The PDK used here is IHP SG13G2 with a modified .lib file: the timing, capacitance and power values were changed, while the .lef, .gds and wire RC files are unchanged. All results below are for the modified .lib, and differ from what the original PDK gives.

===== src/rtl/button_conditioner.sv =====
// Multi-channel push-button front end: synchroniser, debounce FSM, press/release strobes.
// Optional auto-repeat of press strobes while held is enabled by defining BTN_AUTOREPEAT_EN.
module button_conditioner #(
  parameter int N_BTN           = 4,
  parameter int SYNC_STAGES     = 2,
  parameter int DEBOUNCE_CYCLES = 1000000,
  parameter int REPEAT_DELAY    = 50000000,
  parameter int REPEAT_PERIOD   = 10000000
) (
  input  logic             clk,
  input  logic             reset_n,
  input  logic [N_BTN-1:0] bi,
  output logic [N_BTN-1:0] level,
  output logic [N_BTN-1:0] press,
  output logic [N_BTN-1:0] release_strobe,  // "release" is a reserved word
  output logic             any_press
);

  localparam int CW = $clog2(DEBOUNCE_CYCLES + 1);
  localparam logic [CW-1:0] CNT_ONE  = CW'(1);
  localparam logic [CW-1:0] CNT_LAST = CW'(DEBOUNCE_CYCLES - 1);
  localparam logic [CW-1:0] CNT_MAX  = CW'(DEBOUNCE_CYCLES);

`ifdef BTN_AUTOREPEAT_EN
  localparam int RMAX = (REPEAT_DELAY > REPEAT_PERIOD) ? REPEAT_DELAY : REPEAT_PERIOD;
  localparam int RW   = $clog2(RMAX + 1);
  localparam logic [RW-1:0] RD_LAST = RW'(REPEAT_DELAY - 1);
  localparam logic [RW-1:0] RP_LAST = RW'(REPEAT_PERIOD - 1);
`endif

  typedef enum logic [1:0] {
    IDLE         = 2'd0,
    PRESS_WAIT   = 2'd1,
    HELD         = 2'd2,
    RELEASE_WAIT = 2'd3
  } state_t;

  for (genvar gi = 0; gi < N_BTN; gi++) begin : g_ch
    logic [SYNC_STAGES-1:0] sync_reg;
    logic                   s;
    state_t                 state_reg;
    logic [CW-1:0]          cnt_reg;
    logic                   level_reg;
    logic                   press_reg;
    logic                   release_reg;
`ifdef BTN_AUTOREPEAT_EN
    logic [RW-1:0]          rcnt_reg;
    logic                   rep_phase_reg;  // 0: waiting initial delay, 1: periodic
    logic [RW-1:0]          rep_last;
    assign rep_last = rep_phase_reg ? RP_LAST : RD_LAST;
`endif

    always_ff @(posedge clk or negedge reset_n) begin
      if (!reset_n) sync_reg <= '0;
      else          sync_reg <= {sync_reg[SYNC_STAGES-2:0], bi[gi]};
    end
    assign s = sync_reg[SYNC_STAGES-1];

    always_ff @(posedge clk or negedge reset_n) begin
      if (!reset_n) begin
        state_reg   <= IDLE;
        cnt_reg     <= '0;
        level_reg   <= 1'b0;
        press_reg   <= 1'b0;
        release_reg <= 1'b0;
`ifdef BTN_AUTOREPEAT_EN
        rcnt_reg      <= '0;
        rep_phase_reg <= 1'b0;
`endif
      end else begin
        press_reg   <= 1'b0;
        release_reg <= 1'b0;
        unique case (state_reg)
          IDLE: begin
            if (s) begin
              state_reg <= PRESS_WAIT;
              cnt_reg   <= CNT_ONE;
            end
          end
          PRESS_WAIT: begin
            if (!s) begin
              state_reg <= IDLE;
              cnt_reg   <= '0;
            end else if (cnt_reg == CNT_LAST) begin
              state_reg <= HELD;
              cnt_reg   <= '0;
              level_reg <= 1'b1;
              press_reg <= 1'b1;
`ifdef BTN_AUTOREPEAT_EN
              rcnt_reg      <= '0;
              rep_phase_reg <= 1'b0;
`endif
            end else if (cnt_reg != CNT_MAX) begin
              cnt_reg <= cnt_reg + CNT_ONE;
            end
          end
          HELD: begin
            if (!s) begin
              state_reg <= RELEASE_WAIT;
              cnt_reg   <= CNT_ONE;
`ifdef BTN_AUTOREPEAT_EN
              rcnt_reg      <= '0;
              rep_phase_reg <= 1'b0;
            end else if (rcnt_reg == rep_last) begin
              press_reg     <= 1'b1;
              rcnt_reg      <= '0;
              rep_phase_reg <= 1'b1;
            end else begin
              rcnt_reg <= rcnt_reg + RW'(1);
`endif
            end
          end
          RELEASE_WAIT: begin
            if (s) begin
              // bounce back: level never dropped, and any repeat timing restarts
              state_reg <= HELD;
              cnt_reg   <= '0;
`ifdef BTN_AUTOREPEAT_EN
              rcnt_reg      <= '0;
              rep_phase_reg <= 1'b0;
`endif
            end else if (cnt_reg == CNT_LAST) begin
              state_reg   <= IDLE;
              cnt_reg     <= '0;
              level_reg   <= 1'b0;
              release_reg <= 1'b1;
            end else if (cnt_reg != CNT_MAX) begin
              cnt_reg <= cnt_reg + CNT_ONE;
            end
          end
          default: begin
            state_reg <= IDLE;
            cnt_reg   <= '0;
          end
        endcase
      end
    end

    assign level[gi]          = level_reg;
    assign press[gi]          = press_reg;
    assign release_strobe[gi] = release_reg;
  end

  assign any_press = |press;

endmodule


===== config.mk =====
export PLATFORM = ihp-sg13g2
export DESIGN_NAME = button_conditioner
export DESIGN_NICKNAME = d
export VERILOG_FILES = /design/src/rtl/button_conditioner.sv
export SDC_FILE = /design/constraint.sdc
export NUM_CORES = 1
export LEC_CHECK = 0
export BUFFER_PORTS_ARGS = -buffer_cell sg13g2_buf_2
export CAP_MARGIN = 20
export CORE_MARGIN = 22
export CORE_UTILIZATION = 50
export CTS_CLUSTER_DIAMETER = 80
export CTS_CLUSTER_SIZE = 4
export DETAILED_ROUTE_END_ITERATION = 10
export LIB_FILES = /design/modified/sg13g2_stdcell_typ_1p20V_25C.lib
export PLACE_DENSITY = 0.69
export SLEW_MARGIN = 20
export SYNTH_ARGS = -nofsm -noshare
export SYNTH_HDL_FRONTEND = slang
export SYNTH_SLANG_ARGS = --single-unit

===== constraint.sdc =====
create_clock -name clk -period 3.29 [get_ports clk]
set_clock_uncertainty 0.05 [all_clocks]
set_input_delay 0.1645 -clock clk [delete_from_list [all_inputs] [get_ports clk]]
set_output_delay 0.1645 -clock clk [all_outputs]
set_load 0.05 [all_outputs]

===== ihp-sg13g2_excerpts/config.mk =====
# Excerpt of ihp-sg13g2/config.mk
# The design's config.mk overrides what is set with ?=.
export DONT_USE_CELLS += \
sg13g2_lgcp_1 \
sg13g2_sighold \
sg13g2_slgcp_1 \
sg13g2_dfrbp_2
export MIN_ROUTING_LAYER    ?= Metal2
export MAX_ROUTING_LAYER    ?= Metal5

===== ihp-sg13g2_excerpts/tech.lef =====
# Excerpt of ihp-sg13g2/lef/sg13g2_tech.lef
LAYER Metal2
  TYPE ROUTING ;
  DIRECTION VERTICAL ;
  PITCH 0.48 ;
  WIDTH 0.20 ;
END Metal2
LAYER Metal3
  TYPE ROUTING ;
  DIRECTION HORIZONTAL ;
  PITCH 0.42 ;
  WIDTH 0.20 ;
END Metal3
LAYER Metal4
  TYPE ROUTING ;
  DIRECTION VERTICAL ;
  PITCH 0.48 ;
  WIDTH 0.20 ;
END Metal4
LAYER Metal5
  TYPE ROUTING ;
  DIRECTION HORIZONTAL ;
  PITCH 0.42 ;
  WIDTH 0.20 ;
END Metal5
# Excerpt of ihp-sg13g2/lef/sg13g2_stdcell.lef
SITE CoreSite
  CLASS CORE ;
  SIZE 0.48 BY 3.78 ;
END CoreSite

===== ihp-sg13g2_excerpts/setRC.tcl =====
# Excerpt of ihp-sg13g2/setRC.tcl
# kohm/um and pF/um, for estimates until the routed wires are extracted.
set_layer_rc -layer Metal2 -resistance 2.53519E-03 -capacitance 1.69121E-04
set_layer_rc -layer Metal3 -resistance 1.54329E-03 -capacitance 1.82832E-04
set_layer_rc -layer Metal4 -resistance 6.31424E-04 -capacitance 1.66454E-04
set_layer_rc -layer Metal5 -resistance 6.84051E-04 -capacitance 8.57431E-05
set_wire_rc -signal -resistance 2.07259E-03 -capacitance 1.73072E-04
set_wire_rc -clock -resistance 2.48603E-03 -capacitance 1.44812E-04

===== ihp-sg13g2_excerpts/modified/cells.lib =====
/* modified .lib: these are not the original PDK's values */
/* An excerpt, not the whole library; the values are the modified ones that the flow read. Cells:
   for some kinds of gate, the type with the most instances after synthesis of run 1. It also covers
   part of the worst setup path after layout of run 1. Delay tables are given for some arcs of that
   path, cut to the rows and columns near its slews and loads. Where several tables fit an arc's
   edges, the slowest sets its delay; tables that set no delay on this path are left out. Further
   tables are examples, with their first few index points only. Everything else is left out. */
/* /design/modified/sg13g2_stdcell_typ_1p20V_25C.lib (modified) */
library (sg13g2_stdcell_typ_1p20V_25C) {
  delay_model : table_lookup;
  capacitive_load_unit (1,pf);
  leakage_power_unit : "1pW";
  time_unit : "1ns";
  voltage_unit : "1V";
  input_threshold_pct_fall : 50;
  input_threshold_pct_rise : 50;
  nom_voltage : 1.2;
  output_threshold_pct_fall : 50;
  output_threshold_pct_rise : 50;
  slew_lower_threshold_pct_fall : 20;
  slew_lower_threshold_pct_rise : 20;
  slew_upper_threshold_pct_fall : 80;
  slew_upper_threshold_pct_rise : 80;
  power_lut_template (POWER_7x7ds1) {
    variable_1 : input_transition_time;
    variable_2 : total_output_net_capacitance;
  }
  lu_table_template (TIMING_DELAY_7x7ds1) {
    variable_1 : input_net_transition;
    variable_2 : total_output_net_capacitance;
  }
  power_lut_template (passive_POWER_7x1ds1) {
    variable_1 : input_transition_time;
  }
  cell (sg13g2_a21oi_1) {
    area : 9.072;
    cell_leakage_power : 127.069;
    pin (Y) {
      direction : "output";
      function : "!((A1*A2)+B1)";
    }
    pin (A1) {
      direction : "input";
      capacitance : 0.00298378;
      rise_capacitance : 0.00295606;
      fall_capacitance : 0.0030115;
    }
    pin (A2) {
      direction : "input";
      capacitance : 0.003019;
      rise_capacitance : 0.00306486;
      fall_capacitance : 0.00297313;
    }
    pin (B1) {
      direction : "input";
      capacitance : 0.00284951;
      rise_capacitance : 0.00291931;
      fall_capacitance : 0.00277971;
    }
  }
  cell (sg13g2_a21oi_2) {
    area : 14.5152;
    pin (Y) {
      direction : "output";
      function : "!((A1*A2)+B1)";
      timing () {
        related_pin : "A2";
        timing_sense : negative_unate;
        timing_type : combinational;
        cell_fall (TIMING_DELAY_7x7ds1) {
          index_1 ("0.0186, 0.0966, 0.174");
          index_2 ("0.001, 0.0468");
          values ( \
            "0.0452049, 0.153097", \
            "0.0762576, 0.194596", \
            "0.0961666, 0.230414" \
          );
        }
      }
    }
    pin (A1) {
      direction : "input";
      capacitance : 0.00575491;
      rise_capacitance : 0.00570053;
      fall_capacitance : 0.00580928;
    }
    pin (A2) {
      direction : "input";
      capacitance : 0.00601948;
      rise_capacitance : 0.00610965;
      fall_capacitance : 0.00592931;
    }
    pin (B1) {
      direction : "input";
      capacitance : 0.00558371;
      rise_capacitance : 0.00572383;
      fall_capacitance : 0.00544357;
    }
  }
  cell (sg13g2_and2_1) {
    area : 9.072;
    cell_leakage_power : 101.831;
    pin (X) {
      direction : "output";
      function : "(A*B)";
    }
    pin (A) {
      direction : "input";
      capacitance : 0.00322905;
      rise_capacitance : 0.00323135;
      fall_capacitance : 0.00322674;
    }
    pin (B) {
      direction : "input";
      capacitance : 0.00322087;
      rise_capacitance : 0.00328866;
      fall_capacitance : 0.00315308;
    }
  }
  cell (sg13g2_and4_1) {
    area : 14.5152;
    pin (X) {
      direction : "output";
      function : "(A*B*C*D)";
      timing () {
        related_pin : "D";
        timing_sense : positive_unate;
        timing_type : combinational;
        cell_rise (TIMING_DELAY_7x7ds1) {
          index_1 ("0.0186, 0.0966, 0.174");
          index_2 ("0.001, 0.0234, 0.039");
          values ( \
            "0.115925, 0.184687, 0.222475", \
            "0.139124, 0.208204, 0.245886", \
            "0.156162, 0.22611, 0.263783" \
          );
        }
      }
    }
    pin (A) {
      direction : "input";
      capacitance : 0.00300961;
      rise_capacitance : 0.00299263;
      fall_capacitance : 0.00302659;
    }
    pin (B) {
      direction : "input";
      capacitance : 0.00316965;
      rise_capacitance : 0.00321343;
      fall_capacitance : 0.00312586;
    }
    pin (C) {
      direction : "input";
      capacitance : 0.00316381;
      rise_capacitance : 0.00321941;
      fall_capacitance : 0.00310821;
    }
    pin (D) {
      direction : "input";
      capacitance : 0.00317392;
      rise_capacitance : 0.00324151;
      fall_capacitance : 0.00310632;
    }
  }
  cell (sg13g2_buf_1) {
    area : 7.2576;
    cell_leakage_power : 112.523;
    pin (X) {
      direction : "output";
      function : "A";
      timing () {
        related_pin : "A";
        timing_sense : positive_unate;
        timing_type : combinational;
        cell_rise (TIMING_DELAY_7x7ds1) {
          index_1 ("0.0966, 0.174");
          index_2 ("0.039, 0.0648");
          values ( \
            "0.167801, 0.23028", \
            "0.186478, 0.249063" \
          );
        }
      }
    }
    pin (A) {
      direction : "input";
      capacitance : 0.00289714;
      rise_capacitance : 0.00293469;
      fall_capacitance : 0.00285958;
    }
  }
  cell (sg13g2_dfrbpq_1) {
    area : 48.9888;
    cell_leakage_power : 321.625;
    pin (Q) {
      direction : "output";
      function : "IQ";
      timing () {
        related_pin : "CLK";
        timing_sense : non_unate;
        timing_type : rising_edge;
        cell_rise (TIMING_DELAY_7x7ds1) {
          index_1 ("0.0186, 0.0966, 0.174");
          index_2 ("0.001, 0.0234, 0.039");
          values ( \
            "0.110982, 0.157305, 0.188059", \
            "0.137657, 0.184388, 0.215225", \
            "0.155882, 0.202527, 0.233356" \
          );
        }
      }
    }
    pin (CLK) {
      direction : "input";
      capacitance : 0.0025758;
      rise_capacitance : 0.0027615;
      fall_capacitance : 0.00235916;
      internal_power () {
        rise_power (passive_POWER_7x1ds1) {
          index_1 ("0.0186, 0.0966");
          values ( \
            "0.00762229, 0.00735574" \
          );
        }
      }
    }
    pin (D) {
      direction : "input";
      capacitance : 0.00132025;
      rise_capacitance : 0.00131086;
      fall_capacitance : 0.00132964;
    }
    pin (RESET_B) {
      direction : "input";
      capacitance : 0.00473059;
      rise_capacitance : 0.00473983;
      fall_capacitance : 0.00472289;
    }
    ff (IQ,IQN) {
      clear : "RESET_B'";
      clocked_on : "CLK";
      next_state : "D";
    }
  }
  cell (sg13g2_inv_1) {
    area : 5.4432;
    cell_leakage_power : 48.5125;
    pin (Y) {
      direction : "output";
      function : "!(A)";
      timing () {
        related_pin : "A";
        timing_sense : negative_unate;
        timing_type : combinational;
        cell_rise (TIMING_DELAY_7x7ds1) {
          index_1 ("0.0186, 0.0966");
          index_2 ("0.001, 0.0234");
          values ( \
            "0.013984, 0.0577299", \
            "0.0270867, 0.0866177" \
          );
        }
      }
    }
    pin (A) {
      direction : "input";
      capacitance : 0.00341227;
      rise_capacitance : 0.00347385;
      fall_capacitance : 0.00335069;
    }
  }
  cell (sg13g2_mux2_2) {
    area : 19.9584;
    cell_leakage_power : 213.411;
    pin (X) {
      direction : "output";
      function : "(!S*A0)+(S*A1)";
      timing () {
        related_pin : "A0";
        timing_sense : positive_unate;
        timing_type : combinational;
        cell_rise (TIMING_DELAY_7x7ds1) {
          index_1 ("0.0186, 0.0966");
          index_2 ("0.001, 0.0468");
          values ( \
            "0.0612078, 0.114078", \
            "0.0868285, 0.140003" \
          );
        }
      }
    }
    pin (A0) {
      direction : "input";
      capacitance : 0.00241171;
      rise_capacitance : 0.00244605;
      fall_capacitance : 0.00237736;
    }
    pin (A1) {
      direction : "input";
      capacitance : 0.00250148;
      rise_capacitance : 0.00253595;
      fall_capacitance : 0.00246702;
    }
    pin (S) {
      direction : "input";
      capacitance : 0.0043867;
      rise_capacitance : 0.00442708;
      fall_capacitance : 0.0043463;
    }
  }
  cell (sg13g2_nand3_1) {
    area : 9.072;
    cell_leakage_power : 71.4915;
    pin (Y) {
      direction : "output";
      function : "!(A*B*C)";
      timing () {
        related_pin : "A";
        timing_sense : negative_unate;
        timing_type : combinational;
        cell_rise (TIMING_DELAY_7x7ds1) {
          index_1 ("0.0186, 0.0966, 0.174");
          index_2 ("0.001, 0.0234, 0.039");
          values ( \
            "0.0174206, 0.0607833, 0.0901857", \
            "0.0335201, 0.0900102, 0.120358", \
            "0.0415089, 0.113236, 0.147081" \
          );
        }
      }
      internal_power () {
        related_pin : "C";
        rise_power (POWER_7x7ds1) {
          index_1 ("0.0186, 0.0966, 0.174");
          index_2 ("0.001, 0.0234, 0.039");
          values ( \
            "0.00172299, 0.00173173, 0.0017027", \
            "0.00156745, 0.00165356, 0.00164931", \
            "0.00161133, 0.00161224, 0.00163553" \
          );
        }
      }
    }
    pin (A) {
      direction : "input";
      capacitance : 0.00316775;
      rise_capacitance : 0.00320731;
      fall_capacitance : 0.00312818;
    }
    pin (B) {
      direction : "input";
      capacitance : 0.00331044;
      rise_capacitance : 0.0034264;
      fall_capacitance : 0.00319448;
    }
    pin (C) {
      direction : "input";
      capacitance : 0.00327709;
      rise_capacitance : 0.00341028;
      fall_capacitance : 0.0031439;
    }
  }
  cell (sg13g2_nor2_1) {
    area : 7.2576;
    cell_leakage_power : 47.2664;
    pin (Y) {
      direction : "output";
      function : "!(A+B)";
      timing () {
        related_pin : "A";
        timing_sense : negative_unate;
        timing_type : combinational;
        cell_rise (TIMING_DELAY_7x7ds1) {
          index_1 ("0.0186, 0.0966, 0.174");
          index_2 ("0.001, 0.0234");
          values ( \
            "0.0327194, 0.134875", \
            "0.0511763, 0.159151", \
            "0.061205, 0.180333" \
          );
        }
      }
    }
    pin (A) {
      direction : "input";
      capacitance : 0.00310149;
      rise_capacitance : 0.00307242;
      fall_capacitance : 0.00313056;
    }
    pin (B) {
      direction : "input";
      capacitance : 0.00297744;
      rise_capacitance : 0.00305263;
      fall_capacitance : 0.00290225;
    }
  }
  cell (sg13g2_o21ai_1) {
    area : 9.072;
    cell_leakage_power : 65.8528;
    pin (Y) {
      direction : "output";
      function : "!((A1+A2)*B1)";
      timing () {
        related_pin : "A1";
        timing_sense : negative_unate;
        timing_type : combinational;
        cell_rise (TIMING_DELAY_7x7ds1) {
          index_1 ("0.0186, 0.0966, 0.174");
          index_2 ("0.001, 0.0234, 0.039");
          values ( \
            "0.0588205, 0.196792, 0.291266", \
            "0.0839065, 0.225308, 0.320031", \
            "0.100218, 0.249713, 0.344783" \
          );
        }
      }
      internal_power () {
        related_pin : "B1";
        rise_power (POWER_7x7ds1) {
          index_1 ("0.0186, 0.0966");
          index_2 ("0.001, 0.0234");
          values ( \
            "0.00136365, 0.00177718", \
            "0.00124016, 0.00158713" \
          );
        }
      }
    }
    pin (A1) {
      direction : "input";
      capacitance : 0.00441673;
      rise_capacitance : 0.00453808;
      fall_capacitance : 0.00429539;
    }
    pin (A2) {
      direction : "input";
      capacitance : 0.00437619;
      rise_capacitance : 0.00462108;
      fall_capacitance : 0.00413129;
    }
    pin (B1) {
      direction : "input";
      capacitance : 0.00420462;
      rise_capacitance : 0.0043225;
      fall_capacitance : 0.00408673;
    }
  }
  cell (sg13g2_or3_1) {
    area : 12.7008;
    cell_leakage_power : 130.458;
    pin (X) {
      direction : "output";
      function : "(A+B+C)";
      timing () {
        related_pin : "A";
        timing_sense : positive_unate;
        timing_type : combinational;
        cell_rise (TIMING_DELAY_7x7ds1) {
          index_1 ("0.0186, 0.0966");
          index_2 ("0.001, 0.0234, 0.039");
          values ( \
            "0.0432528, 0.088572, 0.117858", \
            "0.0706461, 0.11623, 0.145488" \
          );
        }
      }
    }
    pin (A) {
      direction : "input";
      capacitance : 0.00277583;
      rise_capacitance : 0.00278715;
      fall_capacitance : 0.00276452;
    }
    pin (B) {
      direction : "input";
      capacitance : 0.00270456;
      rise_capacitance : 0.00274389;
      fall_capacitance : 0.00266524;
    }
    pin (C) {
      direction : "input";
      capacitance : 0.0025713;
      rise_capacitance : 0.00267435;
      fall_capacitance : 0.00246825;
    }
  }
  cell (sg13g2_xor2_1) {
    area : 14.5152;
    cell_leakage_power : 103.498;
    pin (X) {
      direction : "output";
      function : "(A^B)";
      timing () {
        related_pin : "A";
        timing_sense : positive_unate;
        timing_type : combinational;
        when : "!B";
        cell_rise (TIMING_DELAY_7x7ds1) {
          index_1 ("0.0186, 0.0966");
          index_2 ("0.0234, 0.039");
          values ( \
            "0.232373, 0.334583", \
            "0.273267, 0.37573" \
          );
        }
      }
    }
    pin (A) {
      direction : "input";
      capacitance : 0.00551546;
      rise_capacitance : 0.0055811;
      fall_capacitance : 0.0054498;
    }
    pin (B) {
      direction : "input";
      capacitance : 0.00493019;
      rise_capacitance : 0.0050081;
      fall_capacitance : 0.00485227;
    }
  }
}

(results with the modified .lib)
# Cells and area after synthesis of run 1, for the excerpt's cell types

Cells by type:

| library cell                  | number | area (um^2) |
|---|---|---|
| dfrbpq_1                      | 108    | 5,290.8 |
| o21ai_1                       | 80     | 725.8 |
| nand3_1                       | 69     | 626.0 |
| nor2_1                        | 51     | 370.1 |
| inv_1                         | 41     | 223.2 |
| a21oi_1                       | 33     | 299.4 |
| buf_1                         | 33     | 239.5 |
| and2_1                        | 14     | 127.0 |
| xor2_1                        | 12     | 174.2 |
| or3_1                         | 6      | 76.2 |
| and4_1                        | 5      | 72.6 |
| a21oi_2                       | 2      | 29.0 |
| mux2_2                        | 1      | 20.0 |
| types not in the excerpt (23) | 233    | 2,398.0 |
| all cells                     | 688    | 10,671.7 |

# Worst setup path after layout of run 1, arc by arc

Extracted parasitics: loads include the wires, and delays are computed at the effective capacitance, not at the whole load.

Path type: flip-flop to flip-flop
Launch clock arrival: 0.2888 ns

Arc by arc:

| library cell | pins   | transitions | input wire delay (ns) | input slew (ns) | load (pF) | arc delay (ns) | output arrival (ns) |
|---|---|---|---|---|---|---|---|
| dfrbpq_1     | CLK->Q | rise->rise  | 0.0000                | 0.0252          | 0.0285    | 0.1695         | 0.4583 |
| xor2_1       | A->X   | rise->rise  | 0.0003                | 0.0862          | 0.0335    | 0.3335         | 0.7921 |
| and2_1       | B->X   | rise->rise  | 0.0007                | 0.3342          | 0.0355    | 0.2167         | 1.0094 |
| buf_1        | A->X   | rise->rise  | 0.0002                | 0.1268          | 0.0431    | 0.1846         | 1.1942 |
| and4_1       | D->X   | rise->rise  | 0.0010                | 0.1572          | 0.0068    | 0.1704         | 1.3655 |
| a21oi_2      | A2->Y  | rise->fall  | 0.0000                | 0.0434          | 0.0042    | 0.0628         | 1.4284 |
| a221oi_1     | C1->Y  | fall->rise  | 0.0000                | 0.0430          | 0.0016    | 0.0824         | 1.5108 |

Data arrival time: 1.5108 ns
Data required time: 3.4284 ns
Path slack: 1.9176 ns

(results with the modified .lib)
==> metrics.md, run 1 <==
| Metric | Value |
|---|---|
| Gp weighted congestion | `0.506` |
| Status | `finished with violations` |
| Max Cap Viol | `0` |
| Synth unique cells | `36` |
| CTS tree | `done` |
| Max-fanout violation count | `1` |
| Row cnt | `38` |
| Final worst slack | `1920 ps` |
| Wire per inst | `23.9 um` |
| Routed WL | `17300 um` |
| Setup Buffers After CTS | `0` |
| Leak | `391 nW` |
| PnR Total Power | `2.31 mW` |
| Cell Pwr Density | `199 mW/mm2` |
| Drt pass-1 iters | `5` |
| Slowest stage delay, CP | `330 ps` |
| Via count | `4997` |
| Vias per cell | `6.87` |
| Tmin final | `1370 ps` |
| Slowest-stage cell, CP | `xor2_1` |
| Final worst path period share | `41.7%` |
| Failing checks | `fanout limit` |
| Max-slew headroom | `86.7%` |
| HPWL after detailed placement | `12700 um` |
| Largest register FFs | `80` |
| Register area share after synthesis | `49.6%` |
| Tapcells | `0` |
| IO buf count | `18` |
| Clock net sink count | `108` |
| Cells along the critical path | `xor2_1, and2_1, buf_1, and4_1, a21oi_2, a221oi_1` |
| Clock buffer depth | `2` |
| Clk slew on worst S/H paths | `30 ps` |
| Initial Util | `50.9%` |
| # DRC | `0` |
| H-tree depth | `4` |
| Core area | `0.0210 mm2` |
| DP Area | `0.0107 mm2` |
| Initial antenna violation count | `0` |
| Worst hold path class | `in -> async` |
| Clock Tree Root | `buf_8` |
| Die W | `190 um` |
| Die area | `0.0361 mm2` |
| Pins Over Slew Limit | `0` |
| Most frequent cells in the layout | `dfrbpq_1, o21ai_1, nand3_1` |
| Setup CP Type | `reg -> reg` |
| Dpl ws | `1930 ps` |
| Antenna diodes | `0` |
| Metal3 WL post-DR | `7770 um` |
| Final Hold Fails | `0` |
| CTS Hold Bufs | `4` |
| Crit. End Element | `register` |
| Finished Cell Area | `0.0116 mm2` |
| Final setup viols | `0` |
| Overall global routing resource usage | `6.72%` |
| Commonest non-fill, non-tap cell in the layout | `dfrbpq_1` |
| First-pass GRT wire length | `29300 um` |
| Setup_tns | `0 ps` |
| CP startpoint | `g_ch[3].state_reg[1]` |
| Vias in the first global route | `4971` |
| Fraction of layout cells with a size suffix above 1 | `6.05%` |
| I/O Pins | `19` |
| Nets | `731` |
| WL Metal4 | `506 um` |
| Num CTS Buffers | `17` |
| Clk Latency, worst-skew pair | `290 ps` |
| Main synth FF type | `dfrbpq_1` |
| DRT iter0 DRCs | `366` |
| Fmax | `729 MHz` |
| Least-Margin Pin Slew | `334 ps` |
| Area growth syn-to-layout | `8.28%` |
| Syn. warnings | `1` |
| Crit path launch type | `register` |
| RSZ-0062 raised after global routing | `no` |
| GRT Residual Overflow | `0` |
| Wire length on Metal2 | `9070 um` |
| Reg2reg start | `g_ch[3].state_reg[1]` |
| Worst EP arrival | `1510 ps` |
| Buf/Inv on CP | `1` |
| Cell family with most CP delay | `simple AND/OR/NAND/NOR gates` |
| Syn Area/Cell | `15.5 um2` |
| Post-Synthesis Cells | `688` |
| VDD IR max | `2290 uV` |
| Register bit total from synthesis | `108` |
| Fillers | `1107` |
| CP max FO | `8` |
| Die height | `190 um` |
| Uppermost layer routed | `Metal4` |
| Cts repair resizes | `0` |
| Synthesized area | `0.0107 mm2` |
| Largest net degree at the start of global routing | `17` |
| Syn nets | `694` |
| Post-DRT Antenna Nets | `0` |
| Worst EP required | `3430 ps` |
-- where the power goes --
group          switching [mW]  internal [mW]
Clock                   0.389          0.565
Sequential             0.0212           1.24
Combinational          0.0636         0.0256
Total                   0.474           1.83
-- per-stage QoR --
step	std cells	hold WS, ps	util [%]
after global routing	727	10.1	55.1
after global placement	702	80.1	51.1
after floorplan	688	79.1	-
after detailed placement	702	79.5	51.1
after CTS	727	14.9	55.1
final	727	15.2	55.1
-- cell type report --
cell class              instances  area [um2]  share of cell area [%]
repair buffers                 67         555                    4.80
flip-flops and latches        108        5290                    45.8
inverters                      41         223                    1.93
clock buffers                  21         778                    6.74
multi-input cells             490        4710                    40.7
-- cell families after synthesis --
kind of cell | count (synthesis) | share of synthesized area, %
AOI/OAI and AO/OA | 143 | 12.9
DFF | 108 | 49.6
buffers and inverters | 90 | 6.31
muxes | 2 | 0.357
xor gates and xnor gates | 19 | 2.58
and+or+nand+nor | 326 | 28.2
-- synthesized netlist by cell type, types with 12 or more instances --
library cell / number / share of area [%]
a21oi_1: 33 / 2.8
a22oi_1: 16 / 1.6
and2_1: 14 / 1.2
buf_1: 33 / 2.2
dfrbpq_1: 108 / 50
inv_1: 41 / 2.1
nand2_1: 61 / 4.1
nand3_1: 69 / 5.9
nand4_1: 39 / 4.0
nor2_1: 51 / 3.5
nor3_1: 23 / 2.0
nor4_1: 14 / 1.4
o21ai_1: 80 / 6.8
xor2_1: 12 / 1.6
-- per-layer routing --
| layer | GRT usage, % | up-vias |
|---|---|---|
| Metal1 | - | 2580 |
| Metal2 | 17.4 | 2299 |
| Metal3 | 10.3 | 118 |
| Metal4 | 0 | 0 |
| Metal5 | 0 | - |
-- worst paths after layout --
path,end,slack (ps),depth (start not counted)
min in group clk,g_ch[1].sync_reg[1],80,0
max reg2reg,g_ch[3].cnt_reg[19],1920,6
max,g_ch[3].cnt_reg[19],1920,6
min reg2reg,g_ch[1].sync_reg[1],80,0
min,g_ch[3].cnt_reg[18],20,1
max in group asynchronous,g_ch[2].cnt_reg[17],2360,6
No activity file was read; power rests on OpenSTA's default activity.
==> run 2: changes to the inputs <==
- PLACE_DENSITY: 0.69 -> 0.71
- clock period: 3.29 -> 1.1 ns (I/O delays scaled with it)
(results with the modified .lib)
==> run 2 against run 1 <==
The run still ends with fanout limit unresolved; combinational power grew to 3.6 times the previous value; critical path type unchanged; hold slack better by 13 ps; register-to-register slack got worse by 1900 ps; global-route usage shrank 0.071 points; clock power increased to 3.0 times the previous value; non-clock buffer count grew 48; power grew to 3.0 times the previous value; design area grew 3.8%.
==> metrics.md, run 2 (synthesis gave the netlist of run 1 again) <==
| Metric | Value |
|---|---|
| Status | `finished with violations` |
| Failing checks | `fanout limit` |
| Pins Over Slew Limit | `0 (unchanged)` |
| First-pass GRT wire length | `29100 um (-0.86%)` |
| Register Area | `0.00529 mm2 (unchanged)` |
| Most frequent cells in the layout | `dfrbpq_1, o21ai_1, buf_1` |
| Clock buffer depth | `2 (unchanged)` |
| R2r worst-path depth | `7 (+1)` |
| HPWL after detailed placement | `12900 um (+1.4%)` |
| DRT iter0 DRCs | `327 (-11%)` |
| PnR Total Power | `6.94 mW (+200%)` |
| Fmax | `965 MHz (+32%)` |
| Num CTS Buffers | `17 (unchanged)` |
| Tapcells | `0 (unchanged)` |
| Reg2reg start | `g_ch[2].cnt_reg[2]` |
| Sw Share | `20.8% (+0.21 points)` |
| Area growth syn-to-layout | `12.3%` |
| Worst hold path class | `in -> async` |
| Most frequent CP cell | `o21ai_1` |
| Finished Cell Area | `0.0120 mm2 (+3.8%)` |
| Routed WL | `17400 um (+0.50%)` |
| Final Hold Fails | `0 (unchanged)` |
| Overall global routing resource usage | `6.65% (-0.071 points)` |
| Clock power share | `41.3% (about the same)` |
| Sequential share of power | `54.1% (-0.6 points)` |
| Crit. End Element | `register` |
| IO buf count | `18 (unchanged)` |
| Vias per cell | `6.67 (-2.9%)` |
| Die area | `0.0361 mm2 (unchanged)` |
| Clock net sink count | `108 (unchanged)` |
| Vias in the first global route | `5013 (+0.84%)` |
| Initial Util | `50.9% (unchanged)` |
| Fraction of layout cells with a size suffix above 1 | `8.39% (+2.3 points)` |
| Clk Latency, worst-skew pair | `290 ps (about the same)` |
| Antenna diodes | `0 (unchanged)` |
| Via count | `5171 (+3.5%)` |
| Internal Power | `5.50 mW (+200%)` |
| Clk slew on worst S/H paths | `30 ps (about the same)` |
| Post-DRT Antenna Nets | `0 (unchanged)` |
| Die height | `190 um (unchanged)` |
| Final worst path period share | `94.3% (+53 points)` |
| Setup_tns | `0 ps (unchanged)` |
| Final worst slack | `63.2 ps (-1850 ps)` |
| Nets | `779 (+6.6%)` |
| RSZ-0062 raised after global routing | `no` |
| I/O Pins | `19 (unchanged)` |
| Gp weighted congestion | `0.507 (about the same)` |
| Cells along the critical path | `nand4_1, buf_4, nor3_2, buf_1, a21oi_1, o21ai_1, o21ai_1` |
| Crit path capture | `g_ch[2].cnt_reg[11]` |
| Row cnt | `38 (unchanged)` |
| Initial antenna violation count | `0 (unchanged)` |
| Die W | `190 um (unchanged)` |
| Largest register FFs | `80 (unchanged)` |
| P_sw | `1.44 mW (+200%)` |
| Cell Pwr Density | `579 mW/mm2 (+190%)` |
| Worst EP required | `1250 ps (-2180 ps)` |
| Dpl ws | `29.5 ps (-1900 ps)` |
| Tmin final | `1040 ps (-336 ps)` |
| Drt pass-1 iters | `5 (unchanged)` |
| VDD IR max | `11200 uV (+390%)` |
| Clock Tree Root | `buf_8` |
| # DRC | `0 (unchanged)` |
| Largest net degree at the start of global routing | `17 (unchanged)` |
| Wire per inst | `22.5 um (-5.7%)` |
| Fillers | `1122 (+1.4%)` |
| DP Area | `0.0111 mm2 (+3.3%)` |
| Max Cap Viol | `0 (unchanged)` |
| CP startpoint | `g_ch[2].cnt_reg[2]` |
| Setup CP Type | `reg -> reg` |
| Max-slew headroom | `89.6% (+2.9 points)` |
| Area of the multi-input gates | `0.00471 mm2 (+0.12%)` |
| Max-fanout violation count | `1 (unchanged)` |
| Core area | `0.0210 mm2 (unchanged)` |
| GRT Residual Overflow | `0 (unchanged)` |
| Least-Margin Pin Slew | `262 ps (-72.5 ps)` |
| Commonest non-fill, non-tap cell in the layout | `dfrbpq_1` |
| Slowest stage delay, CP | `170 ps (-160 ps)` |
| R2R Setup Slk | `60 ps (-1850 ps)` |
| Util after Layout | `57.2% (+2.1 points)` |
| CP max FO | `8 (unchanged)` |
| Combinational share of power | `4.6% (+0.7 points)` |
| Reg-to-Reg End | `g_ch[2].cnt_reg[11]` |
| H-tree depth | `4 (unchanged)` |
| Final setup viols | `0 (unchanged)` |
| Slowest-stage cell, CP | `dfrbpq_1` |
| Worst EP arrival | `1190 ps (-320 ps)` |
| Crit path launch type | `register` |
| Leak | `379 nW (-2.9%)` |
| CTS tree | `done` |
[run 2: worst min path at each step]
stage | start | endpoint | slack, ps | cells past startpoint
2_1_floorplan | bi[0] | g_ch[0].sync_reg[0] | 30 | 0
3_3_place_gp | bi[3] | g_ch[3].sync_reg[0] | 80 | 1
3_5_place_dp | bi[1] | g_ch[1].sync_reg[0] | 80 | 1
4_1_cts | reset_n | g_ch[1].cnt_reg[6] | 20 | 2
5_1_grt | reset_n | g_ch[0].cnt_reg[5] | 30 | 2
6_report | reset_n | g_ch[1].cnt_reg[6] | 30 | 2
[run 2: cell type report]
| type | instances | area share (%) |
|---|---|---|
| clock buffer | 21 | 6.49 |
| inverter | 41 | 1.86 |
| timing repair buffer | 115 | 8.20 |
| multi-input combinational | 490 | 39.3 |
| sequential | 108 | 44.1 |
[run 2: stage by stage]
stage / hold WS [ps] / cells
after floorplan: 27.9 / 688
after global placement: 78.6 / 743
after detailed placement: 78.7 / 743
after CTS: 18.7 / 768
after global routing: 29.0 / 775
final: 28.5 / 775
[run 2: critical path: cells and delay by family, from the launching register on]
| kind | cells | cell delay (ps) |
|---|---|---|
| AOI/OAI and AO/OA | 3 | 280 |
| DFF | 1 | 170 |
| and+or+nand+nor | 2 | 200 |
| buffers and inverters | 2 | 250 |
[run 2: repair_timing]
item                       in CTS  in global routing
setup endpoints to repair       0                 21
gates resized for setup         0                  5
hold endpoints to repair        4                  0
setup buffers                   0                  7
hold buffers                    4                  0
[run 2: per-layer routing]
layer / vias up / wire (um) / GRT usage, %
Metal4: 0 / 622 / 0
Metal3: 148 / 7670 / 10.5
Metal2: 2332 / 9140 / 16.8
Metal1: 2691 / - / -
Metal5: - / 0 / 0
[run 2: power groups by stage]
stage	sequential [mW]	clock (mW)	combinational (mW)
2_1_floorplan	3.79	0	0.165
3_3_place_gp	3.78	0	0.299
3_5_place_dp	3.78	0	0.306
4_1_cts	3.75	2.92	0.317
5_1_grt	3.76	3.05	0.359
6_report	3.75	2.86	0.318
==> run 3: changes to the inputs <==
- PLACE_DENSITY: 0.71 -> 0.69
- clock period: 1.1 -> 1.06 ns (I/O delays scaled with it)
(results with the modified .lib)
==> run 3 against run 2 <==
The flow still finishes with violations (fanout limit); final cell count grew 1.2%; register-to-register slack is essentially flat; maximum frequency grew 4.1%; critical endpoint is now g_ch[3].cnt_reg[19]; highest routed layer unchanged; clock-buffer cell count is the same; design area grew 0.94%; critical path type unchanged; power grew 3.7%; sequential cell count is the same; global-route usage grew 0.16 points.
==> metrics.md, run 3 (synthesis gave the netlist of run 1 again) <==
| Metric | Value |
|---|---|
| Tmin final | `996 ps (-41.0 ps)` |
| GRT Residual Overflow | `0 (unchanged)` |
| Leak | `380 nW (+0.14%)` |
| Tapcells | `0 (unchanged)` |
| Via count | `5147 (-0.46%)` |
| Wire length on Metal2 | `9510 um (+4.1%)` |
| Clk slew on worst S/H paths | `30 ps (about the same)` |
| Worst hold path class | `reg -> reg` |
| Clock power share | `41.1% (-0.2 points)` |
| Die W | `190 um (unchanged)` |
| Clock Tree Root | `buf_8` |
| Worst EP arrival | `1120 ps (-70 ps)` |
| Largest register FFs | `80 (unchanged)` |
| # DRC | `0 (unchanged)` |
| WL Metal4 | `701 um (+13%)` |
| Largest net degree at the start of global routing | `17 (unchanged)` |
| Combinational share of power | `4.9% (+0.3 points)` |
| I/O Pins | `19 (unchanged)` |
| Core area | `0.0210 mm2 (unchanged)` |
| CP max FO | `6 (-2)` |
| Post-DRT Antenna Nets | `0 (unchanged)` |
| Finished Cell Area | `0.0121 mm2 (+0.94%)` |
| Reg-to-Reg End | `g_ch[3].cnt_reg[19]` |
| Final Hold Fails | `0 (unchanged)` |
| Vias per cell | `6.57 (-1.6%)` |
| Sw Share | `20.6% (-0.18 points)` |
| Metal3 WL post-DR | `7500 um (-2.2%)` |
| Area growth syn-to-layout | `13.4%` |
| Crit path launch type | `register` |
| Max-fanout violation count | `1 (unchanged)` |
| Worst EP required | `1190 ps (-60 ps)` |
| Wire per inst | `22.6 um (+0.45%)` |
| R2R Setup Slk | `60 ps (about the same)` |
| Sequential share of power | `54.0% (about the same)` |
| Status | `finished with violations` |
| DP Area | `0.0111 mm2 (+0.67%)` |
| Least-Margin Pin Slew | `286 ps (+24.7 ps)` |
| Most frequent cells in the layout | `dfrbpq_1, o21ai_1, buf_1` |
| Row cnt | `38 (unchanged)` |
| DRT iter0 DRCs | `323 (-1.2%)` |
| Vias in the first global route | `5161 (+3.0%)` |
| Buf/Inv on CP | `1 (-1)` |
| First-pass GRT wire length | `29900 um (+2.7%)` |
| Clock net sink count | `108 (unchanged)` |
| Slowest-stage cell, CP | `and4_2` |
| Commonest non-fill, non-tap cell in the layout | `dfrbpq_1` |
| HPWL after detailed placement | `13300 um (+2.7%)` |
| Overall global routing resource usage | `6.81% (+0.16 points)` |
| R2r worst-path depth | `6 (-1)` |
| Util after Layout | `57.7% (+0.54 points)` |
| Finished Layout Cells | `784 (+1.2%)` |
| VDD IR max | `26100 uV (+130%)` |
| Cell Pwr Density | `594 mW/mm2 (+2.7%)` |
| CTS tree | `done` |
| Clk Latency, worst-skew pair | `290 ps (about the same)` |
| Internal Power | `5.71 mW (+3.9%)` |
| Fraction of layout cells with a size suffix above 1 | `10.5% (+2.1 points)` |
| Setup CP Type | `reg -> reg` |
| Reg2reg start | `g_ch[3].cnt_reg[7]` |
| IO buf count | `18 (unchanged)` |
| Crit path depth | `6 (-1)` |
| Routed WL | `17700 um (+1.6%)` |
| Hold Path Origin | `g_ch[1].sync_reg[0]` |
| Cells along the critical path | `buf_1, nand4_1, nor2_1, and4_2, a21oi_2, a221oi_1` |
| Num CTS Buffers | `17 (unchanged)` |
| Fmax | `1000 MHz (+4.1%)` |
| Slowest stage delay, CP | `190 ps (+20 ps)` |
| Failing checks | `fanout limit` |
| Final worst path period share | `93.9% (-0.31 points)` |
| Final worst slack | `64.2 ps (+1.02 ps)` |
| Final setup viols | `0 (unchanged)` |
| Gp weighted congestion | `0.506 (about the same)` |
| Dpl ws | `19.9 ps (-9.63 ps)` |
| Initial Util | `50.9% (unchanged)` |
| CP startpoint | `g_ch[3].cnt_reg[7]` |
| Crit. End Element | `register` |
| H-tree depth | `4 (unchanged)` |
| Pins Over Slew Limit | `0 (unchanged)` |
| P_sw | `1.48 mW (+2.8%)` |
| Drt pass-1 iters | `4 (-1)` |
| Clock buffer depth | `2 (unchanged)` |
| Antenna diodes | `0 (unchanged)` |
| Crit path capture | `g_ch[3].cnt_reg[19]` |
| Max-slew headroom | `88.6% (-0.99 points)` |
| Cell family with most CP delay | `simple AND/OR/NAND/NOR gates` |
| Die height | `190 um (unchanged)` |
| Max Cap Viol | `0 (unchanged)` |
| Cells after DPL | `755 (+1.6%)` |
| Nets | `788 (+1.2%)` |
| Die area | `0.0361 mm2 (unchanged)` |
| Initial antenna violation count | `0 (unchanged)` |
## run 3: final cells by class
| class | instances | area, um2 |
|---|---|---|
| clock buffer | 21 | 778 |
| fill | 1081 | 8860 |
| inverter | 41 | 223 |
| multi-input combinational | 490 | 4760 |
| sequential | 108 | 5290 |
| timing repair buffer | 124 | 1050 |
## run 3: worst min path at each step
| stage | endpoint | slack, ps | cells past startpoint |
|---|---|---|---|
| 4_1_cts | g_ch[1].sync_reg[1] | 90 | 0 |
| 3_3_place_gp | g_ch[1].sync_reg[0] | 80 | 1 |
| 3_5_place_dp | g_ch[2].sync_reg[0] | 80 | 1 |
| 2_1_floorplan | g_ch[0].sync_reg[0] | 30 | 0 |
| 6_report | g_ch[1].sync_reg[1] | 90 | 0 |
| 5_1_grt | g_ch[1].sync_reg[1] | 90 | 0 |
## run 3: what timing repair did
item,in CTS,in global routing
endpoints found under the setup margin,0,36
hold buffers,5,0
resized for setup,0,25
hold endpoints to repair,5,0
setup buffers,0,3
## run 3: power by group through the flow
stage          Sequential [mW]  Clock, mW  Combinational, mW
2_1_floorplan             3.93          0              0.172
3_3_place_gp              3.91          0              0.328
3_5_place_dp              3.91          0              0.335
4_1_cts                   3.88       3.03              0.348
5_1_grt                   3.89       3.18              0.395
6_report                  3.88       2.95              0.354
## run 3: layer usage
metal	up-vias	GRT usage (%)	part of all wire (%)
Metal1	2695	-	-
Metal2	2336	17.5	54
Metal3	116	10.5	42
Metal4	0	0.0249	4.0
Metal5	-	0	0
## run 3: stage by stage
stage | hold WS [ps] | total power [mW] | TNS (ps)
2_1_floorplan | 25.9 | 4.10 | 0
3_3_place_gp | 76.2 | 4.24 | 0
3_5_place_dp | 76.4 | 4.25 | 0
4_1_cts | 86.1 | 7.26 | 0
5_1_grt | 88.3 | 7.46 | -2.05
6_report | 85.1 | 7.19 | 0
